===== src/rtl/sched_epoch_ctrl_if.sv =====
// sched_epoch_ctrl_if: bundles the scheduler handshake and the ingress transfer
// signals of sched_epoch_ctrl.
// master = epoch controller, slave = scheduler / dequeue datapath side.
interface sched_epoch_ctrl_if #(
    parameter int LEN_W = 4
);
    // scheduler handshake
    logic               sched_en;
    logic [3:0]         sched_sel_en;
    logic [7:0]         sched_sel;
    logic [4*LEN_W-1:0] pkt_slots;
    logic [3:0]         is_busy;
    logic [7:0]         busy_voq_num;
    // ingress transfer control
    logic [3:0]         xfer_en;
    logic [7:0]         xfer_voq;
    logic               slot_start;

    modport master (
        output sched_en, is_busy, busy_voq_num, xfer_en, xfer_voq, slot_start,
        input  sched_sel_en, sched_sel, pkt_slots
    );

    modport slave (
        input  sched_en, is_busy, busy_voq_num, xfer_en, xfer_voq, slot_start,
        output sched_sel_en, sched_sel, pkt_slots
    );
endinterface


===== src/rtl/sched_epoch_ctrl.sv =====
// sched_epoch_ctrl: runs fixed epochs of a SCHED phase (sched_en pulse, fixed
// decision latency, grant sample) followed by a one-slot XFER phase, and keeps
// per-ingress remaining-slot counters so a multi-slot packet holds its VOQ.
// Optional feature macro: SCHED_EPOCH_STATS_EN adds o_grant_cnt / o_idle_epochs.
module sched_epoch_ctrl #(
    parameter int SCHED_LAT   = 6,
    parameter int SLOT_CYCLES = 16,
    parameter int LEN_W       = 4
) (
    input  logic               clk,
    input  logic               reset,
    input  logic               i_run,
    sched_epoch_ctrl_if.master bus,
    output logic [15:0]        o_epoch_cnt
`ifdef SCHED_EPOCH_STATS_EN
    ,
    output logic [63:0]        o_grant_cnt,
    output logic [15:0]        o_idle_epochs
`endif
);

    localparam int CNT_MAX = (SCHED_LAT > SLOT_CYCLES - 1) ? SCHED_LAT : SLOT_CYCLES - 1;
    localparam int CNT_W   = $clog2(CNT_MAX + 1);

    typedef enum logic [1:0] {
        ST_IDLE  = 2'd0,
        ST_SCHED = 2'd1,
        ST_XFER  = 2'd2
    } state_t;

    state_t             r_state;
    state_t             w_next_state;
    logic [CNT_W-1:0]   r_cnt;
    logic               w_sched_last;
    logic               w_xfer_last;

    logic               r_sched_en;
    logic               r_slot_start;
    logic [3:0]         r_xfer_en;
    logic [7:0]         r_xfer_voq;
    logic [3:0]         r_is_busy;
    logic [7:0]         r_busy_voq;
    logic [15:0]        r_epoch_cnt;
    logic [LEN_W-1:0]   r_rem [4];

    logic               w_sched_en;
    logic               w_slot_start;
    logic [3:0]         w_xfer_en;
    logic [7:0]         w_xfer_voq;
    logic [3:0]         w_is_busy;
    logic [7:0]         w_busy_voq;
    logic [15:0]        w_epoch_cnt;
    logic [LEN_W-1:0]   w_rem [4];
    logic [LEN_W-1:0]   w_pkt [4];

    // The grant-sampling edge closes the last SCHED cycle; the slot ends on the last XFER cycle.
    assign w_sched_last = (r_state == ST_SCHED) && (r_cnt == CNT_W'(SCHED_LAT));
    assign w_xfer_last  = (r_state == ST_XFER)  && (r_cnt == CNT_W'(SLOT_CYCLES - 1));

    // State register.
    always_ff @(posedge clk or posedge reset) begin
        if (reset) begin
            r_state <= ST_IDLE;
        end else begin
            r_state <= w_next_state;
        end
    end

    // Next-state logic: run is only consulted in IDLE and on the last XFER cycle.
    always_comb begin
        w_next_state = r_state;
        case (r_state)
            ST_IDLE: begin
                if (i_run) w_next_state = ST_SCHED;
                else       w_next_state = ST_IDLE;
            end
            ST_SCHED: begin
                if (w_sched_last) w_next_state = ST_XFER;
                else              w_next_state = ST_SCHED;
            end
            ST_XFER: begin
                if (w_xfer_last) w_next_state = i_run ? ST_SCHED : ST_IDLE;
                else             w_next_state = ST_XFER;
            end
            default: w_next_state = ST_IDLE;
        endcase
    end

    // Phase cycle counter: restarts on every state change, idles at zero.
    always_ff @(posedge clk or posedge reset) begin
        if (reset) begin
            r_cnt <= {CNT_W{1'b0}};
        end else if (w_next_state != r_state) begin
            r_cnt <= {CNT_W{1'b0}};
        end else if (r_state == ST_IDLE) begin
            r_cnt <= {CNT_W{1'b0}};
        end else begin
            r_cnt <= r_cnt + CNT_W'(1);
        end
    end

    // Next values of the registered outputs and the per-ingress hold counters.
    always_comb begin
        w_sched_en   = (w_next_state == ST_SCHED) && (r_state != ST_SCHED);
        w_slot_start = w_sched_last;
        w_xfer_en    = r_xfer_en;
        w_xfer_voq   = r_xfer_voq;
        w_epoch_cnt  = r_epoch_cnt;
        w_busy_voq   = r_busy_voq;
        w_is_busy    = 4'b0000;

        if (w_sched_last) begin
            w_xfer_en  = bus.sched_sel_en;
            w_xfer_voq = bus.sched_sel;
        end else if (w_xfer_last) begin
            w_xfer_en  = 4'b0000;
            w_xfer_voq = 8'h00;
        end else begin
            w_xfer_en  = r_xfer_en;
            w_xfer_voq = r_xfer_voq;
        end

        if (w_xfer_last) w_epoch_cnt = r_epoch_cnt + 16'd1;
        else             w_epoch_cnt = r_epoch_cnt;

        for (int i = 0; i < 4; i++) begin
            w_rem[i] = r_rem[i];
            w_pkt[i] = bus.pkt_slots[i*LEN_W +: LEN_W];
            if (!w_sched_last) begin
                w_rem[i] = r_rem[i];
            end else if (bus.sched_sel_en[i] && (r_rem[i] == {LEN_W{1'b0}})) begin
                // New packet: a zero length counts as one slot, this slot included.
                if (w_pkt[i] == {LEN_W{1'b0}}) w_rem[i] = {LEN_W{1'b0}};
                else                           w_rem[i] = w_pkt[i] - LEN_W'(1);
                w_busy_voq[i*2 +: 2] = bus.sched_sel[i*2 +: 2];
            end else if (bus.sched_sel_en[i]) begin
                w_rem[i] = r_rem[i] - LEN_W'(1);
            end else begin
                // Ungranted ingress loses any packet in flight.
                w_rem[i] = {LEN_W{1'b0}};
            end
            w_is_busy[i] = (w_rem[i] != {LEN_W{1'b0}});
        end
    end

    // Registered outputs.
    always_ff @(posedge clk or posedge reset) begin
        if (reset) begin
            r_sched_en   <= 1'b0;
            r_slot_start <= 1'b0;
            r_xfer_en    <= 4'b0000;
            r_xfer_voq   <= 8'h00;
            r_is_busy    <= 4'b0000;
            r_busy_voq   <= 8'h00;
            r_epoch_cnt  <= 16'h0000;
        end else begin
            r_sched_en   <= w_sched_en;
            r_slot_start <= w_slot_start;
            r_xfer_en    <= w_xfer_en;
            r_xfer_voq   <= w_xfer_voq;
            r_is_busy    <= w_is_busy;
            r_busy_voq   <= w_busy_voq;
            r_epoch_cnt  <= w_epoch_cnt;
        end
    end

    // Per-ingress remaining-slot counters; kept across IDLE so a pause keeps busy state.
    always_ff @(posedge clk or posedge reset) begin
        if (reset) begin
            for (int i = 0; i < 4; i++) r_rem[i] <= {LEN_W{1'b0}};
        end else begin
            for (int i = 0; i < 4; i++) r_rem[i] <= w_rem[i];
        end
    end

    assign bus.sched_en     = r_sched_en;
    assign bus.slot_start   = r_slot_start;
    assign bus.xfer_en      = r_xfer_en;
    assign bus.xfer_voq     = r_xfer_voq;
    assign bus.is_busy      = r_is_busy;
    assign bus.busy_voq_num = r_busy_voq;
    assign o_epoch_cnt      = r_epoch_cnt;

`ifdef SCHED_EPOCH_STATS_EN
    logic [63:0] r_grant_cnt;
    logic [15:0] r_idle_epochs;

    // Saturating grant and zero-grant epoch counters, updated on the first slot cycle.
    always_ff @(posedge clk or posedge reset) begin
        if (reset) begin
            r_grant_cnt   <= 64'h0;
            r_idle_epochs <= 16'h0000;
        end else if (r_slot_start) begin
            for (int i = 0; i < 4; i++) begin
                if (r_xfer_en[i] && (r_grant_cnt[i*16 +: 16] != 16'hFFFF)) begin
                    r_grant_cnt[i*16 +: 16] <= r_grant_cnt[i*16 +: 16] + 16'd1;
                end else begin
                    r_grant_cnt[i*16 +: 16] <= r_grant_cnt[i*16 +: 16];
                end
            end
            if ((r_xfer_en == 4'b0000) && (r_idle_epochs != 16'hFFFF)) begin
                r_idle_epochs <= r_idle_epochs + 16'd1;
            end else begin
                r_idle_epochs <= r_idle_epochs;
            end
        end else begin
            r_grant_cnt   <= r_grant_cnt;
            r_idle_epochs <= r_idle_epochs;
        end
    end

    assign o_grant_cnt   = r_grant_cnt;
    assign o_idle_epochs = r_idle_epochs;
`endif

endmodule


===== src/flat_wrapper.sv =====
// flat-port wrapper written by rule: the top's interface ports become plain ports
module sched_epoch_ctrl_flat 
#(
    parameter int SCHED_LAT   = 6,
    parameter int SLOT_CYCLES = 16,
    parameter int LEN_W       = 4
)
  (clk, reset, i_run, o_epoch_cnt, bus_sched_en, bus_is_busy, bus_busy_voq_num, bus_xfer_en, bus_xfer_voq, bus_slot_start, bus_sched_sel_en, bus_sched_sel, bus_pkt_slots);
  sched_epoch_ctrl_if #(.LEN_W(LEN_W)) bus_i ();
  input  logic clk;
  input  logic reset;
  input  logic i_run;
  output logic [15:0] o_epoch_cnt;
  output wire logic [$bits(bus_i.sched_en)-1:0] bus_sched_en;
  output wire logic [$bits(bus_i.is_busy)-1:0] bus_is_busy;
  output wire logic [$bits(bus_i.busy_voq_num)-1:0] bus_busy_voq_num;
  output wire logic [$bits(bus_i.xfer_en)-1:0] bus_xfer_en;
  output wire logic [$bits(bus_i.xfer_voq)-1:0] bus_xfer_voq;
  output wire logic [$bits(bus_i.slot_start)-1:0] bus_slot_start;
  input wire logic [$bits(bus_i.sched_sel_en)-1:0] bus_sched_sel_en;
  input wire logic [$bits(bus_i.sched_sel)-1:0] bus_sched_sel;
  input wire logic [$bits(bus_i.pkt_slots)-1:0] bus_pkt_slots;
  assign bus_sched_en = bus_i.sched_en;
  assign bus_is_busy = bus_i.is_busy;
  assign bus_busy_voq_num = bus_i.busy_voq_num;
  assign bus_xfer_en = bus_i.xfer_en;
  assign bus_xfer_voq = bus_i.xfer_voq;
  assign bus_slot_start = bus_i.slot_start;
  assign bus_i.sched_sel_en = bus_sched_sel_en;
  assign bus_i.sched_sel = bus_sched_sel;
  assign bus_i.pkt_slots = bus_pkt_slots;
  sched_epoch_ctrl #(.SCHED_LAT(SCHED_LAT), .SLOT_CYCLES(SLOT_CYCLES), .LEN_W(LEN_W)) u_core (.clk(clk), .reset(reset), .i_run(i_run), .bus(bus_i), .o_epoch_cnt(o_epoch_cnt));
endmodule

===== config.mk =====
export PLATFORM = ihp-sg13g2
export DESIGN_NAME = sched_epoch_ctrl_flat
export DESIGN_NICKNAME = d
export VERILOG_FILES = /design/src/rtl/sched_epoch_ctrl_if.sv /design/src/rtl/sched_epoch_ctrl.sv /design/src/flat_wrapper.sv
export SDC_FILE = /design/constraint.sdc
export NUM_CORES = 1
export LEC_CHECK = 0
export BUFFER_PORTS_ARGS = -buffer_cell sg13g2_buf_2
export CORE_MARGIN = 20
export CORE_UTILIZATION = 59
export DETAILED_ROUTE_END_ITERATION = 8
export PLACE_DENSITY = 0.95
export SLEW_MARGIN = 30
export SYNTH_ARGS = -nofsm -noshare
export SYNTH_HDL_FRONTEND = slang
export SYNTH_SLANG_ARGS = --single-unit

===== constraint.sdc =====
create_clock -name clk -period 3.6 [get_ports clk]
set_input_delay 0.18 -clock clk [delete_from_list [all_inputs] [get_ports clk]]
set_output_delay 0.18 -clock clk [all_outputs]
set_load 0.05 [all_outputs]

## Yosys cells after proc, flatten, opt, wreduce, memory -nomap -nowiden

Cells that the tools add are included.

- Add/subtract/negate cells: 10
- Equality and inequality tests: 7
- Mux-type cells: 26
- Reduce and logical (&&, ||, !) cells: 25

Operators with widths:

| cell | number |
|---|---|
| 4-bit two-way mux | 20 |
| 4-bit zero test | 8 |
| 4-bit by 1-bit subtractor with 4-bit output, second input constant | 8 |
| 16-bit by 1-bit adder with 16-bit output, second input constant | 1 |
| 8-bit two-way mux | 2 |
| 4-bit nonzero test | 4 |
| 2-bit AND reduction | 4 |
| 1-bit logical AND | 7 |
| 2-bit case mux with 3 select lines | 1 |
| 4-bit by 1-bit adder with 4-bit output, second input constant | 1 |
| 2-bit by 1-bit == test with 1-bit output, second input constant | 2 |
| 4-bit by 3-bit == test with 1-bit output, second input constant | 1 |
| 4-bit == test, second input constant | 1 |
| 2-bit two-way mux | 2 |
| 2-bit == test, second input constant | 1 |
| 2-bit zero test | 1 |
| 2-bit by 1-bit inequality test with 1-bit output, second input constant | 1 |
| 2-bit inequality test | 1 |
| 2-bit nonzero test | 1 |
| 1-bit two-way mux | 1 |

- Flip-flop bits (word level): 64
- Bits of input ports: 31
- Output and inout bits: 42
- Word-level logic and storage cells: 84

## Logic depth before layout (Yosys ltp)

Gate-level depths: netlist of the first run.

- Depth after elaboration: 6
- Depth in mapped cells: 9
- Depth with buffers taken out: 6

## Worst setup path after synthesis of the first run

Ideal clock, no wire load.

- Kind: register to register
- From: register u_core.r_cnt[0]
- To: register u_core.r_epoch_cnt[14], in the netlist u_core.o_epoch_cnt[14]
- Data arrival time: 1122 ps
- Slack: 2349 ps
- Stages on the path, launching flop included: 7
- Clock period less this slack: 1251 ps
- Cell sequence: dfrbpq_1 -> nand4_1 -> nor3_2 -> and2_1 -> buf_8 -> nand4_1 -> xnor2_1

- Word-level cells in the longest chain between the ends: 2

Ends and longest elaborated chain:

| what | RTL line | source |
|---|---|---|
| start, declared | sched_epoch_ctrl.sv:33 | `logic [CNT_W-1:0] r_cnt;` |
| start signal, assigned | sched_epoch_ctrl.sv:92 | `r_cnt <= {CNT_W{1'b0}};` |
| start signal, assigned | sched_epoch_ctrl.sv:94 | `r_cnt <= {CNT_W{1'b0}};` |
| start signal, assigned | sched_epoch_ctrl.sv:96 | `r_cnt <= {CNT_W{1'b0}};` |
| 4-bit == test | sched_epoch_ctrl.sv:58 | `assign w_xfer_last = (r_state == ST_XFER) && (r_cnt == CNT_W'(SLOT_CYCLES - 1));` |
| 1-bit logical AND | sched_epoch_ctrl.sv:58 |  |
| end signal, assigned | sched_epoch_ctrl.sv:163 | `r_epoch_cnt <= w_epoch_cnt;` |
| end, declared | sched_epoch_ctrl.sv:43 | `logic [15:0] r_epoch_cnt;` |

Every way passes these cells.
A chain may end at the register's enable or synchronous reset.

## Final worst setup path of the first run

- From: register u_core.r_state[0]
- To: register u_core.r_is_busy[0], in the netlist u_core.bus.is_busy[0]

- Word-level cells in the longest chain between the ends: 4

Ends and longest elaborated chain:

| what | RTL line | source |
|---|---|---|
| start, declared | sched_epoch_ctrl.sv:31 | `state_t r_state;` |
| start signal, assigned | sched_epoch_ctrl.sv:65 | `r_state <= w_next_state;` |
| 2-bit by 1-bit == test with 1-bit output | sched_epoch_ctrl.sv:57 | `assign w_sched_last = (r_state == ST_SCHED) && (r_cnt == CNT_W'(SCHED_LAT));` |
| 1-bit logical AND | sched_epoch_ctrl.sv:57 |  |
| 4-bit two-way mux | sched_epoch_ctrl.sv:129 | `if (!w_sched_last) begin` |
| 4-bit nonzero test | sched_epoch_ctrl.sv:142 | `w_is_busy[i] = (w_rem[i] != {LEN_W{1'b0}});` |
| net u_core.w_is_busy[0] | sched_epoch_ctrl.sv:50 | `logic [3:0] w_is_busy;` |
| end signal, assigned | sched_epoch_ctrl.sv:161 | `r_is_busy <= w_is_busy;` |
| end, declared | sched_epoch_ctrl.sv:41 | `logic [3:0] r_is_busy;` |

The timed path passes the listed nets, and every way through them passes these cells.

==> metrics, run 1 <==
peak fanout along the critical path=7; maximum resistive drop on vdd=about 0.0038 V; Fmax=between 600 and 700 MHz; critical path class=reg -> reg; clock latency on the worst-skew pair=approximately 330 ps; std cell rows=25; number of H-tree levels=4; Hold EP=u_core.bus.sched_en; number of pins exceeding their max-slew limit in the final report=0; Yosys warning count=1; number of instances in the synthesized netlist=324; logic depth of the worst register-to-register path=8; Layout fillers=391; worst hold stages=3; count of unresolved DRC violations after routing=0; estimated wirelength of the detail-placed design=slightly below 9 mm; instance area after placement=approximately 6400 um2; proportion of layout cells with a drive suffix above 1=between 20% and 30%; maximum number of pins on one net before global-route repair=17; total setup violations reported at the end of the flow=0; syn_area_per_cell=around 18 um2; final wirelength=~11 mm; Longest Clk Path Bufs=2; area enclosed by the die boundary=between 15000 and 20000 um2; global-route wire length before repair=around 18 mm; master cell of the clock root buffer=sg13g2_buf_4; combined global-route utilization of all metal layers=roughly 8.3%; buffers added on ports=72; area of combinational cells with multiple inputs=2370 um2; number of global-route vias before repair=around 2800; post-placement setup slack=around 2000 ps; number of DRC violations after detailed-routing iteration 0=approximately 210; final instance area=about 6800 um2; transition at the pin with the smallest max-transition slack=~440 ps; cts-stage hold buffer count=0; Unique masters post-synth=32; reported leakage power=about 200 nW; status=finished with violations; CTS tree=built; Worst Min Path Start=i_run; number of maximum-capacitance constraint violations=0; CTS clk-pin slew, worst paths=30 ps; netlist area before placement=around 5700 um2; reg2reg end=u_core.bus.is_busy[0]; Crit path arrival time=~1800 ps; unrepaired setup endpoints after global routing=false; average vias per placed instance=6.53; CTS buffer count=17; Slew Limit Headroom=between 80% and 90%; Via Count=2764; Mapped Nets=355; setup ws final=around 2000 ps; Die W=around 140 um; Area growth syn-to-layout=18.9%; Tmin final=1630 ps; Critical Path Sink Type=register; Sequential Area=3140 um2; net count of the finished layout=around 460; type of the most critical hold path=in -> reg; core area=9250 um2; flop and latch count out of synthesis=between 60 and 70; total clock sinks=64; crit start category=register; Setup Fix Bufs, Post-CTS=0; antenna viol nets, final=0; number of antenna violations at the first check in global routing=0; total iterations of the first detailed-routing run=4; number of gates given a new drive strength after cts=0; total power draw=approximately 2.4 mW; final worst path period share=between 40% and 50%; antenna cells=0; die height=between 100 and 150 um; sequential element share of the synthesized area=between 50 and 60%; Setup Total Neg Slack=0 ps; TAP cells=0; average wire per standard cell=between 20 and 30 um; max-fanout violation count=1; number of failing hold endpoints at the final stage=0; violations in the final reports=fanout limit; sum of overflow across all layers after global routing=0; power density over the cells=352 nW/um2; starting density of the core=around three fifths; number of top-level design ports=73; worst r2r src=u_core.r_state[0]; placer's final routability congestion estimate=between 0.5 and 0.6; Worst Skew=around 5 ps; Worst Path Required=between 3000 and 4000 ps; Worst R2R Setup Slack=between 1500 and 2000 ps
[metrics by stage]
| step | hold slack [ps] | util, % | cells |
|---|---|---|---|
| floorplan | 273 | - | 324 |
| global placement | 270 | 69.0 | 406 |
| detailed placement | 274 | 69.0 | 406 |
| CTS | 10.4 | 73.3 | 423 |
| global route | 4.88 | 73.3 | 423 |
| finish | 25.1 | 73.3 | 423 |
[critical path: stages, from the launching register on]
cell             delay [ps]
sg13g2_dfrbpq_1         210
sg13g2_nor2b_2          210
sg13g2_nand3_1          260
sg13g2_inv_1            130
sg13g2_buf_1            170
sg13g2_buf_1            150
sg13g2_o21ai_1           70
sg13g2_a22oi_1          140
sg13g2_nand4_1          130
[area by class of cell]
type	count	area share (%)
Timing Repair Buffer	89	11.5
Sequential cell	64	46.3
Inverter	19	1.53
Clock buffer	17	5.78
Multi-Input combinational cell	234	35.0
[cells in the final DEF (no fill, tap or decap), types with 11 or more instances in the layout]
master / count
sg13g2_buf_2: 72
sg13g2_dfrbpq_1: 64
sg13g2_nand2_1: 46
sg13g2_o21ai_1: 33
sg13g2_inv_1: 19
sg13g2_a21oi_1: 17
sg13g2_buf_1: 17
sg13g2_buf_8: 16
sg13g2_nor2_1: 15
sg13g2_nand4_1: 13
sg13g2_a21o_1: 13
sg13g2_nor3_1: 12
sg13g2_xnor2_1: 11
[state kept, by name, summed over array words and instances, names as in the netlist]
| signal | flops |
|---|---|
| u_core.bus.sched_en | 1 |
| u_core.bus.slot_start | 1 |
| u_core.bus.is_busy | 4 |
| u_core.r_cnt | 4 |
| u_core.r_rem | 16 |
| u_core.bus.busy_voq_num | 8 |
| u_core.r_state | 2 |
| u_core.bus.xfer_en | 4 |
| u_core.o_epoch_cnt | 16 |
| u_core.bus.xfer_voq | 8 |
[Yosys cell counts, drive strengths merged]
cell type,instances,share of area (%)
dfrbpq,64,55
nand2,46,5.9
o21ai,33,5.3
inv,19,1.8
a21oi,17,2.7
nor2,15,1.9
a21o,13,2.9
nand4,13,2.5
nor3,13,2.2
xnor2,11,2.8
mux2,10,3.2
nand2b,10,1.6
and2,9,1.4
nor4,8,1.7
buf,7,1.6
a22oi,6,1.1
nand3,6,0.95
nor2b,5,0.86
or4,5,1.3
xor2,5,1.3
a221oi,2,0.51
and4,2,0.51
nand3b,2,0.45
and3,1,0.22
or2,1,0.16
or3,1,0.22
[how the worst max path moves through the flow]
stage	startpoint	end	slack (ps)	depth (start not counted)
finish	u_core.r_state[0]	u_core.bus.is_busy[0]	1970	8
CTS	u_core.r_state[0]	u_core.bus.is_busy[0]	2010	8
floorplan	reset	u_core.bus.busy_voq_num[0]	2090	1
global route	u_core.r_cnt[3]	u_core.bus.is_busy[0]	1810	8
global placement	u_core.r_cnt[0]	u_core.o_epoch_cnt[14]	2170	6
detailed placement	u_core.r_cnt[3]	u_core.bus.is_busy[0]	2050	8
[power by group]
part / total (mW) / switching [mW] / internal [mW]
clock network: 0.519 / 0.185 / 0.334
registers: 1.31 / 0.101 / 1.21
logic: 0.558 / 0.359 / 0.199
total: 2.39 / 0.645 / 1.74
[kinds of logic after synthesis]
family / Yosys count / synth area share (%)
buf+inv: 26 / 3.41
compound gates: 71 / 12.5
flops: 64 / 55.0
simple gates: 137 / 21.8
xor+xnor: 16 / 4.07
mux: 10 / 3.18
[per-layer routing]
layer	wire length [um]	GRT usage (%)	vias to the layer above
Metal3	4760	12.2	82
Metal1	-	-	1397
Metal2	6190	22.2	1285
Metal5	0	0	-
Metal4	450	0.0970	0
(Power assumes the default switching activity.)
==> run 2: changes to the inputs <==
- CORE_UTILIZATION: 59 -> 55
- PLACE_DENSITY: 0.95 -> 0.93
- clock period: 3.6 -> 1.65 ns (I/O delays scaled with it)
==> run 2 against run 1 <==
The run still ends with fanout limit unresolved. Sequential power up 120%. Combinational power up 120%. Non-clock buffer count up 15.
==> metrics, run 2 (synthesis results as in run 1) <==
reported leakage power=about 230 nW; transition at the pin with the smallest max-transition slack=approximately 400 ps; Tmin final=between 1000 and 1500 ps; CTS buffer count=17; buffers added on ports=72; status=finished with violations; area enclosed by the die boundary=20100 um2; final worst path period share=between 80% and 90%; violations in the final reports=fanout limit; count of unresolved DRC violations after routing=0; Crit path arrival time=around 1700 ps; Metal4 Usage GRT=less than 1%; launch point of the critical path=u_core.r_state[0]; core area=9950 um2; max incr delay on CP=230 ps; number of global-route vias before repair=approximately 2800; ordered cell list for the critical path=nor2b_2, nand3_1, buf_1, buf_1, o21ai_1, o21ai_1, or4_1; type of the most critical hold path=in -> reg; peak fanout along the critical path=7; Longest Clk Path Bufs=2; number of H-tree levels=4; maximum resistive drop on vdd=0.00580 V; setup ws final=about 190 ps; number of DRC violations after detailed-routing iteration 0=around 230; global-route wire length before repair=18.7 mm; number of buffer and inverter instances along the worst setup path=2; logic depth of the worst register-to-register path=7; max-fanout violation count=1; average vias per placed instance=approximately 6.4; Metal3 track demand over resource in global routing=approximately 12%; number of pins exceeding their max-slew limit in the final report=0; final instance area=around 7000 um2; estimated wirelength of the detail-placed design=9.09 mm; antenna viol nets, final=0; critical path class=reg -> reg; die height=142 um; Min Hold Slack=49.3 ps; Slew Limit Headroom=84.0%; Critical Path Sink Type=register; final design utilization=a little over two thirds; Layout fillers=approximately 440; number of failing hold endpoints at the final stage=0; crit start category=register; total iterations of the first detailed-routing run=4; starting density of the core=57.3%; Die W=142 um; CTS tree=built; Worst Setup EP=u_core.bus.is_busy[3]; cell type of the slowest stage on the worst timing path=sg13g2_or4_1; worst r2r src=u_core.r_state[0]; number of antenna violations at the first check in global routing=0; Metal3 Routed Length=5.06 mm; CTS clk-pin slew, worst paths=30 ps; Worst Skew=3.22 ps; TAP cells=0; maximum number of pins on one net before global-route repair=17; master cell of the clock root buffer=sg13g2_buf_4; commonest cells after routing, fill and taps aside=sg13g2_buf_2 (73), sg13g2_dfrbpq_1 (64), sg13g2_nand2_1 (46); final wirelength=around 12 mm; Routed Metal2 length=6.38 mm; placer's final routability congestion estimate=between 0.5 and 0.6; number of top-level design ports=73; total clock sinks=64; Worst Path Required=roughly 1900 ps; net count of the finished layout=471; gate family responsible for the most delay along the worst path=simple AND/OR/NAND/NOR gates; Fmax=just under 700 MHz; reg2reg end=u_core.bus.is_busy[3]; post-placement setup slack=approximately 250 ps; Routed Metal4 length=647 um; Area growth syn-to-layout=23.1%; Crit. path cell count=7; std cell rows=26; Setup Total Neg Slack=0 ps; clock latency on the worst-skew pair=between 300 and 400 ps; instance area after placement=6400 um2; antenna cells=0; unrepaired setup endpoints after global routing=false; leading cell type in the layout, fill and taps excluded=sg13g2_buf_2; average wire per standard cell=between 20 and 30 um; Metal2 demand-to-capacity share in global routing=around 23%; most congested layer reported by global routing=Metal2; Via Count=~2800; sum of overflow across all layers after global routing=0; proportion of layout cells with a drive suffix above 1=21.2%; power density over the cells=around 750 nW/um2; total setup violations reported at the end of the flow=0; combined global-route utilization of all metal layers=8.52%; number of maximum-capacitance constraint violations=0; Worst R2R Setup Slack=about 190 ps
run 2: changes by cell type in the layout (fill, tap and decap cells not counted):
| cell | before | now |
|---|---|---|
| sg13g2_dlygate4sd3_1 | 0 | 14 |
| sg13g2_buf_2 | 72 | 73 |
run 2: how the worst min path moves through the flow:
stage                startpoint                     end  depth (start not counted)
6_report       bus_pkt_slots[5]        u_core.r_rem[10]                          4
5_1_grt        bus_pkt_slots[5]        u_core.r_rem[10]                          4
4_1_cts        bus_pkt_slots[5]        u_core.r_rem[10]                          4
3_5_place_dp              i_run     u_core.bus.sched_en                          3
3_3_place_gp   bus_sched_sel[0]  u_core.bus.xfer_voq[0]                          3
2_1_floorplan             i_run     u_core.bus.sched_en                          2
run 2: layout make-up:
| cell class | instances | area, um2 | share of cell area (%) |
|---|---|---|---|
| multi-input cells | 234 | 2370 | 33.8 |
| clock buffers | 17 | 392 | 5.59 |
| inverters | 19 | 103 | 1.47 |
| flip-flops and latches | 64 | 3140 | 44.7 |
| repair buffers | 104 | 1010 | 14.5 |
run 2: what timing repair did:
action	4_1_cts	5_1_grt
endpoints found under the setup margin	0	0
hold buffers	14	0
setup buffers	0	0
hold endpoints to repair	23	0
resized for setup	0	0
run 2: stage by stage:
step / power [mW] / instances
4_1_cts: 5.24 / 438
2_1_floorplan: 3.68 / 324
3_3_place_gp: 4.00 / 407
3_5_place_dp: 4.07 / 407
6_report: 5.25 / 438
5_1_grt: 5.45 / 438
run 2: where the power goes:
part | total (mW) | internal [mW] | switching, mW
clock network | 1.14 | 0.729 | 0.410
registers | 2.86 | 2.64 | 0.224
logic | 1.25 | 0.453 | 0.794
run 2: routing by layer:
metal   share of wire [%]  vias up
Metal1                  -     1418
Metal2                 53     1284
Metal3                 42      116
Metal4                5.4        0
Metal5                  0        -
run 2: tightest hold or removal path: stages:
cell and delay [ps]:
sg13g2_buf_2 80, sg13g2_nor4_1 50, sg13g2_o21ai_1 90, sg13g2_nand2_1 50
==> run 3: changes to the inputs <==
- CORE_MARGIN: 20 -> 24
==> run 3 against run 2 <==
The run still ends with fanout limit unresolved. Sequential power hardly changed. Sequential cell count is the same. Non-clock buffer count increased by 6. Maximum frequency is 0.99% higher. Critical path type unchanged. Register-to-register slack barely moved. Cell count is 1.4% higher. First-iteration DRC count decreased by 5.6%.
==> metrics, run 3 (synthesis results as in run 1) <==
core area=approximately 10000 um2; proportion of layout cells with a drive suffix above 1=between 20% and 30%; total clock sinks=between 60 and 70; sum of overflow across all layers after global routing=0; worst r2r src=u_core.r_state[0]; net switching component of the power=around 1.4 mW; TAP cells=0; reg2reg end=u_core.bus.is_busy[3]; peak fanout along the critical path=7; number of buffer and inverter instances along the worst setup path=2; Crit. path cell count=7; final worst path period share=87.8%; ordered cell list for the critical path=nor2b_2, nand3_1, buf_1, buf_1, a21oi_1, o21ai_1, or4_1; setup ws final=202 ps; average wire per standard cell=around 28 um; number of DRC violations after detailed-routing iteration 0=approximately 220; CTS buffer count=17; type of the most critical hold path=in -> reg; Worst Skew=around 3 ps; Via Count=2890; critical path class=reg -> reg; buffers added on ports=72; combined global-route utilization of all metal layers=between 7 and 8%; Layout Cells excl Fill=444; placed cell count=410; Die W=~150 um; violations in the final reports=fanout limit; number of gates given a new drive strength after cts=0; transition at the pin with the smallest max-transition slack=approximately 380 ps; die height=roughly 150 um; maximum number of pins on one net before global-route repair=17; worst hold stages=3; Layout fillers=445; antenna cells=0; area of combinational cells with multiple inputs=about 2400 um2; number of pins exceeding their max-slew limit in the final report=0; final design utilization=approximately 71%; status=finished with violations; count of unresolved DRC violations after routing=0; Worst R2R Setup Slack=just over 200 ps; total setup violations reported at the end of the flow=0; leading cell type in the layout, fill and taps excluded=sg13g2_buf_2; number of failing hold endpoints at the final stage=0; Worst Min Path Start=bus_sched_sel_en[1]; Fmax=690 MHz; Setup Total Neg Slack=0 ps; Critical Path Sink Type=register; crit start category=register; max incr delay on CP=roughly 220 ps; power density over the cells=~740 nW/um2; Tmin final=1450 ps; estimated wirelength of the detail-placed design=between 9 and 10 mm; total iterations of the first detailed-routing run=4; Slew Limit Headroom=a little over four fifths; final instance area=7070 um2; net count of the finished layout=around 480; starting density of the core=approximately 57%; Net Sw Frac=27.2%; number of H-tree levels=4; Sequential Area=~3100 um2; CTS tree=built; Routed Metal4 length=756 um; Area growth syn-to-layout=23.9%; number of global-route vias before repair=2786; most frequent cell on the critical path=sg13g2_buf_1; master cell of the clock root buffer=sg13g2_buf_4; reported leakage power=234 nW; average vias per placed instance=6.51; CTS clk-pin slew, worst paths=roughly 30 ps; antenna viol nets, final=0; placer's final routability congestion estimate=between 0.5 and 0.6; maximum resistive drop on vdd=approximately 0.0053 V; Hold EP=u_core.bus.xfer_en[1]; global-route wire length before repair=between 15 and 20 mm; number of antenna violations at the first check in global routing=0; instance area after placement=6420 um2; total power draw=roughly 5.3 mW; area enclosed by the die boundary=approximately 22000 um2; clock latency on the worst-skew pair=roughly 330 ps; Worst Path Required=about 1900 ps; clock network fraction of total power=roughly 22%; Metal3 Routed Length=~5.5 mm; sequential fraction of design power=between 50 and 60%; commonest cells after routing, fill and taps aside=sg13g2_buf_2 (72), sg13g2_dfrbpq_1 (64), sg13g2_nand2_1 (46); max-fanout violation count=1; logic depth of the worst register-to-register path=7; post-placement setup slack=190 ps; gate family responsible for the most delay along the worst path=simple AND/OR/NAND/NOR gates; final wirelength=12.4 mm; std cell rows=26; Crit path arrival time=between 1500 and 2000 ps; Routed Metal2 length=~6.2 mm; Longest Clk Path Bufs=2; unrepaired setup endpoints after global routing=false; Power Internal=3.82 mW; Min Hold Slack=about 62 ps; cell type of the slowest stage on the worst timing path=sg13g2_dfrbpq_1; number of top-level design ports=73; Combinational Power Share=a little under a quarter; number of maximum-capacitance constraint violations=0
[run 3: cell count changes in the layout (fill, tap and decap cells not counted)]
| cell | change |
|---|---|
| sg13g2_buf_4 | +1 |
| sg13g2_buf_2 | -1 |
| sg13g2_buf_1 | +6 |
[run 3: tightest hold or removal path: stages]
cell and delay (ps):
sg13g2_buf_2 80, sg13g2_and4_1 110, sg13g2_a21o_1 90
[run 3: worst max path at each step]
stage | end | slack (ps) | startpoint
after global placement | u_core.o_epoch_cnt[14] | 270 | u_core.r_cnt[0]
after floorplan | u_core.bus.busy_voq_num[0] | 240 | reset
final | u_core.bus.is_busy[3] | 200 | u_core.r_state[0]
after detailed placement | u_core.o_epoch_cnt[14] | 190 | u_core.r_cnt[0]
after CTS | u_core.o_epoch_cnt[14] | 90 | u_core.r_cnt[0]
after global routing | u_core.bus.is_busy[0] | 70 | u_core.r_state[0]
[run 3: area by class of cell]
type | count | area share [%]
timing repair buffer | 110 | 15.0
clock buffer | 17 | 5.55
sequential | 64 | 44.4
multi-input combinational | 234 | 33.6
inverter | 19 | 1.46
[run 3: power by group through the flow]
stage | Sequential [mW] | Clock [mW] | Combinational, mW
4_1_cts | 2.86 | 1.15 | 1.23
3_3_place_gp | 2.85 | 0 | 1.16
2_1_floorplan | 3.11 | 0 | 0.573
6_report | 2.87 | 1.13 | 1.25
5_1_grt | 2.91 | 1.22 | 1.35
3_5_place_dp | 2.87 | 0 | 1.19
[run 3: timing repair]
item,in CTS,in global routing
hold buffers,14,0
hold endpoints to repair,24,0
endpoints found under the setup margin,0,3
setup buffers,0,3
[run 3: metal layers]
metal   vias to the layer above  track usage [%]  share of wire (%)
Metal3                      128             11.8                 44
Metal5                        -                0                  0
Metal4                        0            0.332                6.1
Metal2                     1325             19.4                 50
Metal1                     1437                -                  -
